--- config.mk ---
export PLATFORM = ihp-sg13g2
export DESIGN_NAME = actor_write_buffer
export DESIGN_NICKNAME = d
export VERILOG_FILES = /design/src/rtl/actor_write_buffer.sv
export SDC_FILE = /design/constraint.sdc
export NUM_CORES = 1
export LEC_CHECK = 0
export BUFFER_PORTS_ARGS = -buffer_cell sg13g2_buf_2
export CAP_MARGIN = 20
export CORE_MARGIN = 22
export CORE_UTILIZATION = 40
export DETAILED_ROUTE_END_ITERATION = 6
export PLACE_DENSITY = 0.68
export SETUP_SLACK_MARGIN = 0.4
export SYNTH_ARGS = -nofsm -noshare
export SYNTH_HDL_FRONTEND = slang
export SYNTH_SLANG_ARGS = --single-unit
--- constraint.sdc ---
create_clock -name CGRA_CLK_I -period 1.7 [get_ports CGRA_CLK_I]
set_clock_uncertainty 0.1 [all_clocks]
set_input_delay 0.425 -clock CGRA_CLK_I [delete_from_list [all_inputs] [get_ports CGRA_CLK_I]]
set_output_delay 0.425 -clock CGRA_CLK_I [all_outputs]
set_load 0.02 [all_outputs]
--- src/rtl/actor_write_buffer.sv ---
// Actor write buffer: turns decoded actor commands into FIFO entries that drain to the actor bus over valid/ready.
// Optional drop counter output DROP_CNT_O is built only when ACTOR_WRITE_BUFFER_DROP_CNT_EN is defined.
module actor_write_buffer #(
    parameter int ACTOR_ID_WIDTH = 8,
    parameter int PE_ID_WIDTH    = 4,
    parameter int PE_COUNT       = 16,
    parameter int DATA_WIDTH     = 32,
    parameter int FIFO_DEPTH     = 8
) (
    input  logic                           CGRA_CLK_I,
    input  logic                           RST_N_I,
    input  logic                           EN_I,
    input  logic [ACTOR_ID_WIDTH-1:0]      ACTOR_WRITE_ADDR_I,
    input  logic [PE_ID_WIDTH-1:0]         ACTOR_SOURCE_PE_ID_I,
    input  logic                           ACTOR_WRITE_ENABLE_I,
    input  logic                           SYNC_IN_I,
    input  logic [PE_COUNT*DATA_WIDTH-1:0] PE_DATA_I,
    output logic                           M_VALID_O,
    input  logic                           M_READY_I,
    output logic [ACTOR_ID_WIDTH-1:0]      M_ACTOR_ID_O,
    output logic [DATA_WIDTH-1:0]          M_DATA_O,
    output logic                           M_LAST_O,
    output logic                           M_NOP_O,
    output logic                           FULL_O,
    output logic                           OVERFLOW_O,
`ifdef ACTOR_WRITE_BUFFER_DROP_CNT_EN
    output logic [15:0]                    DROP_CNT_O,
`endif
    input  logic                           CLEAR_I
);

    localparam int PTR_W = $clog2(FIFO_DEPTH);
    localparam int CNT_W = PTR_W + 1;
    localparam logic [CNT_W-1:0] DEPTH_CNT = CNT_W'(FIFO_DEPTH);

    logic [ACTOR_ID_WIDTH-1:0] id_mem   [FIFO_DEPTH];
    logic [DATA_WIDTH-1:0]     data_mem [FIFO_DEPTH];
    logic                      last_mem [FIFO_DEPTH];
    logic                      nop_mem  [FIFO_DEPTH];

    logic [PTR_W-1:0] wr_ptr;
    logic [PTR_W-1:0] rd_ptr;
    logic [CNT_W-1:0] count;
    logic [CNT_W-1:0] count_nxt;
    logic             full_q;
    logic             ovf_q;

    logic                      push_req;
    logic                      push_ok;
    logic                      pop;
    logic                      drop;
    logic                      fifo_full;
    logic [DATA_WIDTH-1:0]     sel_data;
    logic [ACTOR_ID_WIDTH-1:0] ent_id;
    logic [DATA_WIDTH-1:0]     ent_data;
    logic                      ent_last;
    logic                      ent_nop;

    // IDs at or above PE_COUNT match no slot and fall through to zero
    always_comb begin
        sel_data = '0;
        for (int i = 0; i < PE_COUNT; i++) begin
            if (ACTOR_SOURCE_PE_ID_I == i[PE_ID_WIDTH-1:0]) begin
                sel_data = PE_DATA_I[i*DATA_WIDTH +: DATA_WIDTH];
            end
        end
    end

    always_comb begin
        ent_id   = '0;
        ent_data = '0;
        ent_last = 1'b1;
        ent_nop  = 1'b1;
        if (ACTOR_WRITE_ENABLE_I) begin
            ent_id   = ACTOR_WRITE_ADDR_I;
            ent_data = sel_data;
            ent_last = SYNC_IN_I;
            ent_nop  = 1'b0;
        end
    end

    assign fifo_full = (count == DEPTH_CNT);
    assign pop       = (count != '0) && M_READY_I;
    assign push_req  = EN_I && (ACTOR_WRITE_ENABLE_I || SYNC_IN_I) && !CLEAR_I;
    assign push_ok   = push_req && (!fifo_full || pop);
    assign drop      = push_req && fifo_full && !pop;

    always_comb begin
        count_nxt = count;
        case ({push_ok, pop})
            2'b10:   count_nxt = count + CNT_W'(1);
            2'b01:   count_nxt = count - CNT_W'(1);
            default: count_nxt = count;
        endcase
    end

    // Storage needs no reset: everything read out is qualified by the occupancy count
    always_ff @(posedge CGRA_CLK_I) begin
        if (push_ok) begin
            id_mem[wr_ptr]   <= ent_id;
            data_mem[wr_ptr] <= ent_data;
            last_mem[wr_ptr] <= ent_last;
            nop_mem[wr_ptr]  <= ent_nop;
        end
    end

    always_ff @(posedge CGRA_CLK_I or negedge RST_N_I) begin
        if (!RST_N_I) begin
            wr_ptr <= '0;
            rd_ptr <= '0;
            count  <= '0;
            full_q <= 1'b0;
            ovf_q  <= 1'b0;
        end else if (CLEAR_I) begin
            wr_ptr <= '0;
            rd_ptr <= '0;
            count  <= '0;
            full_q <= 1'b0;
            ovf_q  <= 1'b0;
        end else begin
            if (push_ok) wr_ptr <= wr_ptr + PTR_W'(1);
            if (pop)     rd_ptr <= rd_ptr + PTR_W'(1);
            count  <= count_nxt;
            full_q <= (count_nxt == DEPTH_CNT);
            if (drop) ovf_q <= 1'b1;
        end
    end

`ifdef ACTOR_WRITE_BUFFER_DROP_CNT_EN
    logic [15:0] drop_cnt;

    always_ff @(posedge CGRA_CLK_I or negedge RST_N_I) begin
        if (!RST_N_I) begin
            drop_cnt <= '0;
        end else if (CLEAR_I) begin
            drop_cnt <= '0;
        end else if (drop && (drop_cnt != 16'hFFFF)) begin
            drop_cnt <= drop_cnt + 16'd1;
        end
    end

    assign DROP_CNT_O = drop_cnt;
`endif

    assign M_VALID_O    = (count != '0);
    assign M_ACTOR_ID_O = M_VALID_O ? id_mem[rd_ptr]   : '0;
    assign M_DATA_O     = M_VALID_O ? data_mem[rd_ptr] : '0;
    assign M_LAST_O     = M_VALID_O && last_mem[rd_ptr];
    assign M_NOP_O      = M_VALID_O && nop_mem[rd_ptr];
    assign FULL_O       = full_q;
    assign OVERFLOW_O   = ovf_q;

endmodule

### After elaboration in Yosys (flattened, before gate mapping)

Memories as Yosys holds them, arrays and structs flattened.
Cells that the tools add are included.

| storage, ports and cells | value |
|---|---|
| register bits | 12 |
| RAM bits | 336 |
| input bits | 531 |
| output and inout bits | 45 |
| word-level logic and storage cells | 83 |
| memories kept | 4 |

| cells by class | value |
|---|---|
| $add $sub $neg | 4 |
| equality and inequality tests | 19 |
| muxes and demuxes | 33 |
| reduce and logical (&&, ||, !) cells | 18 |

Memory list:

| name | words | width | rd ports | clocked after Yosys merged registers in | write ports | RTL line | text |
|---|---|---|---|---|---|---|---|
| data_mem | 8 | 32 | 1 | 0 | 1 | 37 | `logic [DATA_WIDTH-1:0] data_mem [FIFO_DEPTH];` |
| id_mem | 8 | 8 | 1 | 0 | 1 | 36 | `logic [ACTOR_ID_WIDTH-1:0] id_mem [FIFO_DEPTH];` |
| last_mem | 8 | 1 | 1 | 0 | 1 | 38 | `logic last_mem [FIFO_DEPTH];` |
| nop_mem | 8 | 1 | 1 | 0 | 1 | 39 | `logic nop_mem [FIFO_DEPTH];` |

Operators with widths:

| kind | count |
|---|---|
| $mux 32 | 18 |
| $eq 4x4->1 const B | 10 |
| $eq 4x3->1 const B | 4 |
| $mux 8 | 2 |
| $mux 3 | 4 |
| $eq 4x2->1 const B | 2 |
| $logic_and 1x1->1 | 8 |
| $pmux 4 s2 | 1 |
| $mux 1 | 7 |
| $add 3x1->3 const B | 2 |
| $reduce_bool 2->1 | 3 |
| $add 4x1->4 const B | 1 |
| $eq 4x1->1 const B | 1 |
| $logic_not 4->1 | 1 |
| $mux 4 | 1 |
| $reduce_bool 4->1 | 1 |
| $sub 4x1->4 const B | 1 |
| $logic_not 1->1 | 3 |
| $eq 2x1->1 const B | 1 |
| $eq 2x2->1 const B | 1 |
| $logic_or 1x1->1 | 2 |

### Depth between registers and ports, before layout

Gate-level depths: netlist (run 1).

| depth | value |
|---|---|
| depth in word-level cells | 18 |
| depth in mapped cells | 11 |
| depth with buffers taken out | 8 |

### Worst setup path after synthesis (run 1)

Ideal clock, no wire load.

| timing path | value |
|---|---|
| kind | input port to flip-flop |
| from | in CLEAR_I |
| to | mem data_mem[6][10] |
| setup time | 0.118 ns |
| arrival time | 1.417 ns |
| required time | 1.482 ns |
| setup slack | 0.065 ns |
| stages on the path | 10 |
| path buffers | 5 |
| path through | nand2b_1 -> buf_4 -> a221oi_1 -> buf_4 -> and2_2 -> buf_8 -> nand3_1 -> buf_8 -> buf_16 -> mux2_1 |

| between the ends | value |
|---|---|
| cells in the longest elaborated chain, start to end | 5 |

RTL lines:

| what | RTL line | text |
|---|---|---|
| start: declaration | 29 | `input logic CLEAR_I` |
| $logic_not 1->1 | 84 | `assign push_req = EN_I && (ACTOR_WRITE_ENABLE_I \|\| SYNC_IN_I) && !CLEAR_I;` |
| $logic_and 1x1->1 | 84 |  |
| $logic_and 1x1->1 | 85 | `assign push_ok = push_req && (!fifo_full \|\| pop);` |
| $mux 1 | 99 | `if (push_ok) begin` |
| $mux 1 (not written as such) | 101 | `data_mem[wr_ptr] <= ent_data;` |
| end: declaration | 37 |  |

No other way between the ends.

### Final worst setup path (run 1)

| timing path | value |
|---|---|
| from | reg count[1] |
| to | mem last_mem[1] |

| between the ends | value |
|---|---|
| cells in the longest elaborated chain, start to end | 6 |
| elaborated cells on any way between the ends | 8 |
| those cells by class | 1 x eq/ne; 2 x mux; 5 x reduce/logical |

RTL lines:

| what | RTL line | text |
|---|---|---|
| start: declaration | 43 | `logic [CNT_W-1:0] count;` |
| start signal: assignment | 123 | `count <= count_nxt;` |
| $eq 4x4->1 or $reduce_bool 4->1 (tied branches) | 82, 83 |  |
| $logic_not 1->1 or $logic_and 1x1->1 (tied branches) | 85, 83 |  |
| $logic_or 1x1->1 * | 85 |  |
| $logic_and 1x1->1 * | 85 |  |
| $mux 1 * | 99 |  |
| $mux 1 (not written as such) * | 102 | `last_mem[wr_ptr] <= ent_last;` |
| end: declaration | 38 |  |

Every way passes the cells marked *; elsewhere a longest branch is shown, timed or not.

==> qor.yml, run 1 <==
drive_gt1_share_pct: 38.3
relSlewSlack_pct: 87.4
drtIter0Drc: 2022
nets: 3872
synth_cell_types: 37
yosysTopAreaCellShare_pct: 43.4
hold_path.class: "register to register"
path_clk_slew_ps: 30
synth.avg_cell_area_sq_um: 19.7
via_count: 21859
final.setup.tns_ps: -5880
hpwl_um: 117000
initial_core_util_pct: 40.5
rows: 82
rsz0062_at_grt: "true"
finalCriticalPeriod_ps: 1800
slew_violations: 0
synth_cells: 1996
grt_pass1_wl_um: 194000
antenna_found_initial: 3
cts.hold.buffers_added: 0
clock_latency_ps: 280
grt_max_degree: 9
die_w_um: 358
ys_top_cells_by_count: "dfrbpq_1 (348), mux2_1 (334), nand2_1 (189)"
ys.flop_type: "dfrbpq_1"
core_area_sq_mm: 0.0972
area_growth_pct: 52.6
setup_viol: 146
fp.dieH_um: 358
status: "complete, but fails checks"
synth_largest_area_cell: "dfrbpq_1"
synthesis.area_sq_mm: 0.0393
drt_pre_antenna_iters: 5
cp-end-kind: "register"
io_pins: 576
cts_tree: "done"
wl_per_cell_um: 44.1
ff2ff_setup_slack_ps: -100
multi_input_area_sq_mm: 0.0196
path_class: "register to register"
ys_seq_elements: 348
hold_ws_ps: 181
drt_wl_total_um: 147000
yosys_warnings: 1
cts_buffer_depth: 3
fin_ws_ps: -104
dieArea_sq_mm: 0.128
synth_seq_area_share_pct: 43.4
grt_pass1_vias: 21897
crit_arrival_ps: 1840
finalCritPeriodShare_pct: 106
nFillCells: 4517
routabilityCongestion: 0.799
worstPathMaxFanout: 8
maxCapViolCount: 0
crit_required_ps: 1740
p_per_area_mw_per_mm2: 409
peakVddDrop_mv: 17.6
max_freq_ghz: 0.554
grt.overflow.total: 0
cts_root_buf: "buf_16"
drv_fanout: 0
io_buffers: 575
viasPerCell: 6.53
route.metal3.wl_um: 67000
top_layer_used: "Metal5"
p_leak_nw: 2970
worst_slew_pin_slew_ps: 315
htree_levels: 3
seq_area_sq_mm: 0.0171
tap_cells: 0
violations: "negative setup slack"
ant_nets: 0
numClockSinks: 348
drcViolationCount: 0
route.layer.metal2.wl_um: 64200
synth_area_leaders: "dfrbpq_1 (43%), mux2_1 (15%), mux4_1 (9.0%)"
grt_usage_pct: 14.0
cts_made_buffers: 53
hold_violations: 0
post-synth-top-count-cell: "dfrbpq_1"
wl_metal4_um: 14100
crit_path_start_kind: "register"
==> per-layer routing <==
metal / track usage, % / vias up
Metal3: 23.5 / 1428
Metal1: - / 9981
Metal4: 2.17 / 134
Metal5: 0.624 / -
Metal2: 30.3 / 10316
==> report_power, final <==
group          total [mW]  internal [mW]  switching, mW
Clock                7.40           4.88           2.52
Sequential           12.2           12.0          0.244
Combinational        4.96           2.73           2.23
Total                24.6           19.6           4.99
==> per-stage QoR <==
stage / utilization [%] / instances / setup WS [ps] / total power [mW] / instance area (sq um)
final: 61.8 / 3345 / -104 / 24.6 / 60000
after global routing: 61.8 / 3345 / -193 / 25.1 / 60000
after CTS: 58.1 / 3280 / -124 / 24.0 / 56400
after detailed placement: 51.4 / 3148 / -488 / 16.1 / 49900
after global placement: 51.3 / 3147 / -426 / 16.0 / 49900
after floorplan: - / 2331 / 68.6 / 14.6 / 43700
==> flip-flops by register name (all words and copies together) (netlist names) <==
register and count:
nop_mem 8, last_mem 8, count 4, data_mem 256, OVERFLOW_O 1, FULL_O 1
wr_ptr 3, id_mem 64, rd_ptr 3
==> worst max-delay path: stages, from the launching register on <==
cell      delay (ps)
dfrbpq_2         190
nor3_2            40
buf_1             70
buf_2             80
a221oi_1         130
buf_2            140
buf_8             90
buf_8             70
buf_8             60
buf_8             60
nand3_1          200
buf_8            180
buf_8             90
buf_1             70
o21ai_1           90
==> layout make-up <==
type | instances | share of cell area, %
Clock buffer | 57 | 4.31
Tie cell | 336 | 4.06
Timing Repair Buffer | 1194 | 30.3
Inverter | 22 | 0.254
Antenna cell | 1 | 0.00907
Clock inverter | 1 | 0.0181
Multi-Input combinational cell | 1386 | 32.6
Sequential cell | 348 | 28.4
==> worst paths after layout <==
| check | to | startpoint | cells after the start |
|---|---|---|---|
| worst max register to register | last_mem[1] | count[1] | 14 |
| worst min-delay path | id_mem[7][6] | id_mem[7][6] | 2 |
| worst min register to register | id_mem[7][6] | id_mem[7][6] | 2 |
| worst max-delay path | last_mem[1] | count[1] | 14 |
| max in group asynchronous | wr_ptr[2] | RST_N_I | 2 |
| min in group asynchronous | count[2] | RST_N_I | 1 |
==> repair_timing <==
action,in CTS,in global routing
setup buffers,74,64
endpoints found under the setup margin,384,385
pin swaps,154,109
resized for setup,363,273
==> cell usage in the layout, fill, tap and decap left out, types with 10 or more instances in the layout <==
cell	count
buf_2	629
mux2_1	334
dfrbpq_1	341
o21ai_1	138
nand3b_1	25
buf_4	39
a22oi_1	97
buf_1	201
mux4_1	93
nor2b_1	11
nand4_1	11
nand3_1	96
a21oi_2	74
buf_8	196
tiehi	336
and2_1	22
inv_1	16
nand2b_1	76
buf_16	186
a21oi_1	29
a221oi_1	25
nand2_2	76
a21o_1	16
nand2_1	115
or2_1	10
nor4_2	15
and3_1	13
nor2b_2	12
nor2_2	19
nor2_1	36
==> cell families after synthesis <==
kind of cell / Yosys count / synth area share, %
simple gates: 573 / 12.9
mux: 427 / 24.4
compound gates: 379 / 9.68
flops: 348 / 43.4
buf+inv: 261 / 9.36
xor+xnor: 7 / 0.258
other cells: 1 / 0.0185
No activity file was read; power rests on OpenSTA's default activity.
==> inputs of run 2 (changes only) <==
--- a/config.mk
+++ b/config.mk
@@ -6,11 +6,13 @@
 export NUM_CORES = 1
 export LEC_CHECK = 0
 export BUFFER_PORTS_ARGS = -buffer_cell sg13g2_buf_2
-export CAP_MARGIN = 20
+export CELL_PAD_IN_SITES_DETAIL_PLACEMENT = 1
+export CELL_PAD_IN_SITES_GLOBAL_PLACEMENT = 1
 export CORE_MARGIN = 22
 export CORE_UTILIZATION = 40
 export DETAILED_ROUTE_END_ITERATION = 6
-export PLACE_DENSITY = 0.68
+export PLACE_DENSITY = 0.81
+export REMOVE_ABC_BUFFERS = 1
 export SETUP_SLACK_MARGIN = 0.4
 export SYNTH_ARGS = -nofsm -noshare
 export SYNTH_HDL_FRONTEND = slang
==> qor.yml, run 2 (synthesis gave the netlist of run 1 again) <==
nets: 3944  # +1.9%
slew_violations: 0  # unchanged
crit_path_frequent_cell: "buf_16"
fp.dieH_um: 358  # unchanged
grt_pass1_wl_um: 231000  # +19%
crit_chain: "buf_16 -> buf_4 -> buf_16 -> buf_16 -> mux4_1 -> nand2b_1 -> a21oi_2 -> buf_8"
final.setup.tns_ps: -25360  # -19480 ps
routabilityCongestion: 0.691  # -13%
status: "complete, but fails checks"
dieArea_sq_mm: 0.128  # unchanged
drt_pre_antenna_iters: 7  # +2
worstPathMaxFanout: 7  # -1
rows: 82  # unchanged
peakVddDrop_mv: 20.7  # +18%
cp_slowest_cell: "mux4_1"
final_core_util_pct: 63.5  # +1.8 points
finalCritPeriodShare_pct: 118  # +12 points
die_w_um: 358  # unchanged
antenna_found_initial: 4  # +1
path_class: "register to output port"
numClockSinks: 348  # unchanged
htree_levels: 3  # unchanged
tap_cells: 0  # unchanged
cts_made_buffers: 53  # unchanged
core_area_sq_mm: 0.0972  # unchanged
grt_max_degree: 9  # unchanged
grt_usage_pct: 16.8  # +2.9 points
crit_path_start_kind: "register"
dpl_worst_slack_ps: -508  # -19.6 ps
viasPerCell: 7.36  # +13%
path_clk_slew_ps: 30  # about the same
finalCriticalPeriod_ps: 2000  # +201 ps
p_per_area_mw_per_mm2: 414  # +1.1%
hold_path.class: "register to register"
top_register: "data_mem"
p_leak_nw: 2500  # -16%
initial_core_util_pct: 40.5  # unchanged
crit_required_ps: 1170  # -570 ps
top_usage_layer: "Metal2"
cpLargestDelayFamily: "buffers and inverters"
fin_ws_ps: -305  # -201 ps
placed_cell_area_sq_mm: 0.0498  # -0.28%
relSlewSlack_pct: 79.9  # -7.6 points
area_growth_pct: 56.9
drt_wl_total_um: 192000  # +30%
io_pins: 576  # unchanged
via_count: 25146  # +15%
hold_violations: 0  # unchanged
metal2_usage_pct: 38.9  # +8.6 points
grt_use_metal3_pct: 26.7  # +3.1 points
cts_buffer_depth: 3  # unchanged
grt.overflow.total: 0  # unchanged
design_area_sq_mm: 0.0617  # +2.8%
ant_nets: 0  # unchanged
clock_latency_ps: 290  # about the same
grt_pass1_vias: 23712  # +8.3%
worst_slew_pin_slew_ps: 505  # +190 ps
setup_viol: 294  # +100%
top_regs: "data_mem x256, id_mem x64"
slowest_delay_ps: 260  # +60 ps
cp-end-kind: "output port"
cts_root_buf: "buf_16"
crit_buf_inv: 5  # -5
largest_reg_flops: 256  # unchanged
drive_gt1_share_pct: 39.3  # +1.0 points
dp.cells: 3162  # +0.44%
maxCapViolCount: 0  # unchanged
layoutNonFillerInstCount: 3417  # +2.2%
layout_common_cells: "buf_2 (614), dfrbpq_1 (341), tiehi (336), mux2_1 (334), buf_8 (252)"
crit_arrival_ps: 1480  # -360 ps
drcViolationCount: 0  # unchanged
rsz0062_at_grt: "true"
use_metal4_pct: 2.80  # +0.63 points
drtIter0Drc: 3169  # +57%
hpwl_um: 122000  # +4.1%
drv_fanout: 0  # unchanged
antenna_cells: 0  # -1
cts.hold.buffers_added: 0  # unchanged
cts_tree: "done"
max_freq_ghz: 0.499  # -10%
io_buffers: 575  # unchanged
wl_per_cell_um: 56.3  # +28%
final_common_cell: "buf_2"
violations: "negative setup slack"
==> run 2: layout make-up <==
cell class	instances	area (sq um)
multi-input combinational	1386	19600
inverter	22	143
timing repair buffer	1266	19900
clock buffer	57	2590
clock inverter	2	14.5
fill	5699	35400
sequential	348	17100
tie	336	2440
==> run 2: worst paths after layout <==
path / from / end / slack (ps) / cells after the start
worst max-delay path: rd_ptr[2] / M_DATA_O[1] / -300 / 8
worst min-delay path: nop_mem[7] / nop_mem[7] / 180 / 2
worst max register to register: count[0] / id_mem[3][4] / -160 / 11
worst min register to register: nop_mem[7] / nop_mem[7] / 180 / 2
max in group asynchronous: RST_N_I / wr_ptr[1] / 950 / 2
min in group asynchronous: RST_N_I / count[3] / 240 / 1
==> run 2: per-stage QoR <==
stage | total power [mW] | hold slack, ps
2_1_floorplan | 14.2 | 162
3_3_place_gp | 16.1 | 171
3_5_place_dp | 16.2 | 178
4_1_cts | 24.4 | 186
5_1_grt | 25.9 | 176
6_report | 25.5 | 182
==> run 2: what timing repair did <==
item / in CTS / in global routing
endpoints found under the setup margin: 385 / 387
pin swaps: 166 / 135
setup buffers: 112 / 84
gates resized for setup: 548 / 273
==> run 2: power breakdown <==
group,internal (mW),switching [mW]
sequential,12.0,0.320
combinational,2.82,2.71
clock,4.89,2.83
==> run 2: worst reg2reg max path, stage by stage, from the launching register on <==
cell,delay (ps)
dfrbpq_2,190
nor3_2,50
buf_2,90
a221oi_1,170
buf_4,180
buf_1,90
nand3_1,130
or2_1,200
buf_2,130
buf_16,100
buf_16,80
o21ai_1,180
==> run 2: layer usage <==
metal	wire length (um)	part of all wire [%]	up-vias
Metal5	2280	1.2	-
Metal4	23500	12	264
Metal3	79000	41	2253
Metal2	87400	45	12492
Metal1	-	-	10137
==> inputs of run 3 (changes only) <==
--- a/config.mk
+++ b/config.mk
@@ -7,11 +7,11 @@
 export LEC_CHECK = 0
 export BUFFER_PORTS_ARGS = -buffer_cell sg13g2_buf_2
 export CELL_PAD_IN_SITES_DETAIL_PLACEMENT = 1
-export CELL_PAD_IN_SITES_GLOBAL_PLACEMENT = 1
+export CELL_PAD_IN_SITES_GLOBAL_PLACEMENT = 2
 export CORE_MARGIN = 22
-export CORE_UTILIZATION = 40
+export CORE_UTILIZATION = 38
 export DETAILED_ROUTE_END_ITERATION = 6
-export PLACE_DENSITY = 0.81
+export PLACE_DENSITY = 0.89
 export REMOVE_ABC_BUFFERS = 1
 export SETUP_SLACK_MARGIN = 0.4
 export SYNTH_ARGS = -nofsm -noshare
==> qor.yml, run 3 (synthesis gave the netlist of run 1 again) <==
cts_tree: "done"
tap_cells: 0  # unchanged
final_common_cell: "buf_2"
path_clk_slew_ps: 20  # about the same
die_w_um: 366  # +2.3%
p_leak_nw: 2840  # +14%
rsz0062_at_grt: "true"
core_area_sq_mm: 0.102  # +5.1%
internal-power_mw: 19.6  # -0.35%
layout_common_cells: "buf_2 (626), dfrbpq_1 (341), tiehi (336), mux2_1 (331), buf_8 (234)"
drt_wl_total_um: 188000  # -2.0%
status: "complete, but fails checks"
fp.dieH_um: 366  # +2.3%
combPwrFrac_pct: 21.1  # -0.6 points
hold_end: "id_mem[5][2]"
layoutNonFillerInstCount: 3394  # -0.67%
ff2ff_setup_slack_ps: -130  # +30 ps
sequentialPowerShare_pct: 48.5  # +0.4 points
numClockSinks: 348  # unchanged
top_register: "data_mem"
cts_buffer_depth: 3  # unchanged
nets: 3922  # -0.56%
hpwl_um: 128000  # +4.9%
max_freq_ghz: 0.518  # +3.8%
design_area_sq_mm: 0.0608  # -1.4%
sw_frac_of_total_pct: 22.5  # -0.45 points
cts_root_buf: "buf_16"
p_per_area_mw_per_mm2: 416  # +0.51%
hp-start: "id_mem[5][2]"
area_growth_pct: 54.7
crit_arrival_ps: 1410  # -70 ps
largest_reg_flops: 256  # unchanged
hold_violations: 0  # unchanged
grt_max_degree: 9  # unchanged
routabilityCongestion: 0.682  # -1.4%
grt_pass1_wl_um: 223000  # -3.4%
reg2reg_from: "count[0]"
worst_slew_pin_slew_ps: 434  # -70.8 ps
clock_power_share_pct: 30.4  # +0.2 points
nFillCells: 6159  # +8.1%
htree_levels: 3  # unchanged
setup_viol: 273  # -7.1%
ff2ff_path_depth: 14  # +3
viasPerCell: 7.27  # -1.2%
fin_ws_ps: -231  # +73.4 ps
io_pins: 576  # unchanged
crit_path_start_kind: "register"
maxCapViolCount: 0  # unchanged
relSlewSlack_pct: 82.7  # +2.8 points
dp.cells: 3182  # +0.63%
antenna_found_initial: 3  # -1
cts_made_buffers: 53  # unchanged
drtIter0Drc: 2509  # -21%
path_class: "register to output port"
violations: "negative setup slack"
grt_usage_pct: 15.7  # -1.2 points
hold_depth: 2  # unchanged
placed_cell_area_sq_mm: 0.0505  # +1.4%
grt.overflow.total: 0  # unchanged
hold_path.class: "register to register"
drive_gt1_share_pct: 38.5  # -0.76 points
cp-end-kind: "output port"
crit_required_ps: 1170  # about the same
via_count: 24670  # -1.9%
antenna_cells: 0  # unchanged
dieArea_sq_mm: 0.134  # +4.6%
rows: 84  # +2.4%
ant_nets: 0  # unchanged
slew_violations: 0  # unchanged
wl_per_cell_um: 55.5  # -1.4%
peakVddDrop_mv: 9.76  # -53%
drt_pre_antenna_iters: 5  # -2
clock_latency_ps: 290  # about the same
finalCritPeriodShare_pct: 114  # -4.3 points
r2r_end: "data_mem[5][11]"
drcViolationCount: 0  # unchanged
worstPathMaxFanout: 5  # -2
drv_fanout: 0  # unchanged
initial_core_util_pct: 38.5  # -2.0 points
top_regs: "data_mem x256, id_mem x64"
io_buffers: 575  # unchanged
finalCriticalPeriod_ps: 1930  # -73.4 ps
grt_pass1_vias: 23037  # -2.8%
switching_power_mw: 5.69  # -2.9%
run 3: cell count changes in the layout (fill, tap and decap cells not counted), moves of 9 or more:
cell     previous run  this run
buf_8             252       234
buf_4              40        49
nand2_1           115       133
buf_16            193       183
buf_1             224       209
nand2_2            76        58
buf_2             614       626
run 3: how the worst max path moves through the flow:
stage                                  to  slack, ps                    start  cells after the start
after CTS                 M_ACTOR_ID_O[2]       -220                rd_ptr[2]                      6
after detailed placement  data_mem[7][20]       -540  ACTOR_SOURCE_PE_ID_I[0]                     11
after floorplan           M_ACTOR_ID_O[0]      -2130                rd_ptr[2]                      3
final                         M_DATA_O[2]       -230                rd_ptr[2]                      6
after global placement    data_mem[1][20]       -510  ACTOR_SOURCE_PE_ID_I[3]                     12
after global routing          M_DATA_O[2]       -400                rd_ptr[0]                      6
run 3: cell type report:
type	instances	area [sq um]	area share, %
multi-input cells	1386	19500	32.0
repair buffers	1244	19100	31.5
flip-flops and latches	348	17100	28.0
clock buffers	57	2590	4.25
tie cells	336	2440	4.01
inverters	22	145	0.239
clock inverters	1	10.9	0.0179
run 3: repair_timing:
item,4_1_cts,5_1_grt
pin swaps,179,111
setup buffers,77,77
gates resized for setup,444,240
setup endpoints to repair,383,384
endpoints found under the hold margin,0,0
hold buffers,0,0
run 3: power by group through the flow:
stage                     logic (mW)  registers [mW]  clock network, mW
final                           5.33            12.3               7.68
after global routing            5.51            12.3               7.88
after CTS                       4.73            12.2               7.41
after detailed placement        3.93            12.3                  0
after global placement          3.85            12.2                  0
after floorplan                 1.91            12.3                  0
run 3: routing by layer:
metal | vias up | global-route usage (%) | wire length (um)
Metal1 | 10088 | - | -
Metal5 | - | 0.402 | 1750
Metal3 | 2010 | 23.7 | 75800
Metal2 | 12476 | 37.5 | 88700
Metal4 | 96 | 2.61 | 22100
run 3: per-stage QoR:
stage	setup TNS [ps]	power, mW	setup slack [ps]	util [%]	hold WS (ps)
2_1_floorplan	-481320	14.2	-2130	-	162
3_3_place_gp	-91730	16.1	-511	49.4	171
3_5_place_dp	-95530	16.2	-536	49.4	177
4_1_cts	-7270	24.3	-221	56.3	184
5_1_grt	-36620	25.7	-397	59.6	198
6_report	-22140	25.3	-231	59.6	187
run 3: worst max-delay path: stages (launching register included):
cell	delay, ps
dfrbpq_2	240
buf_16	110
buf_8	80
mux4_1	220
nand2_1	140
a21oi_2	190
buf_8	130
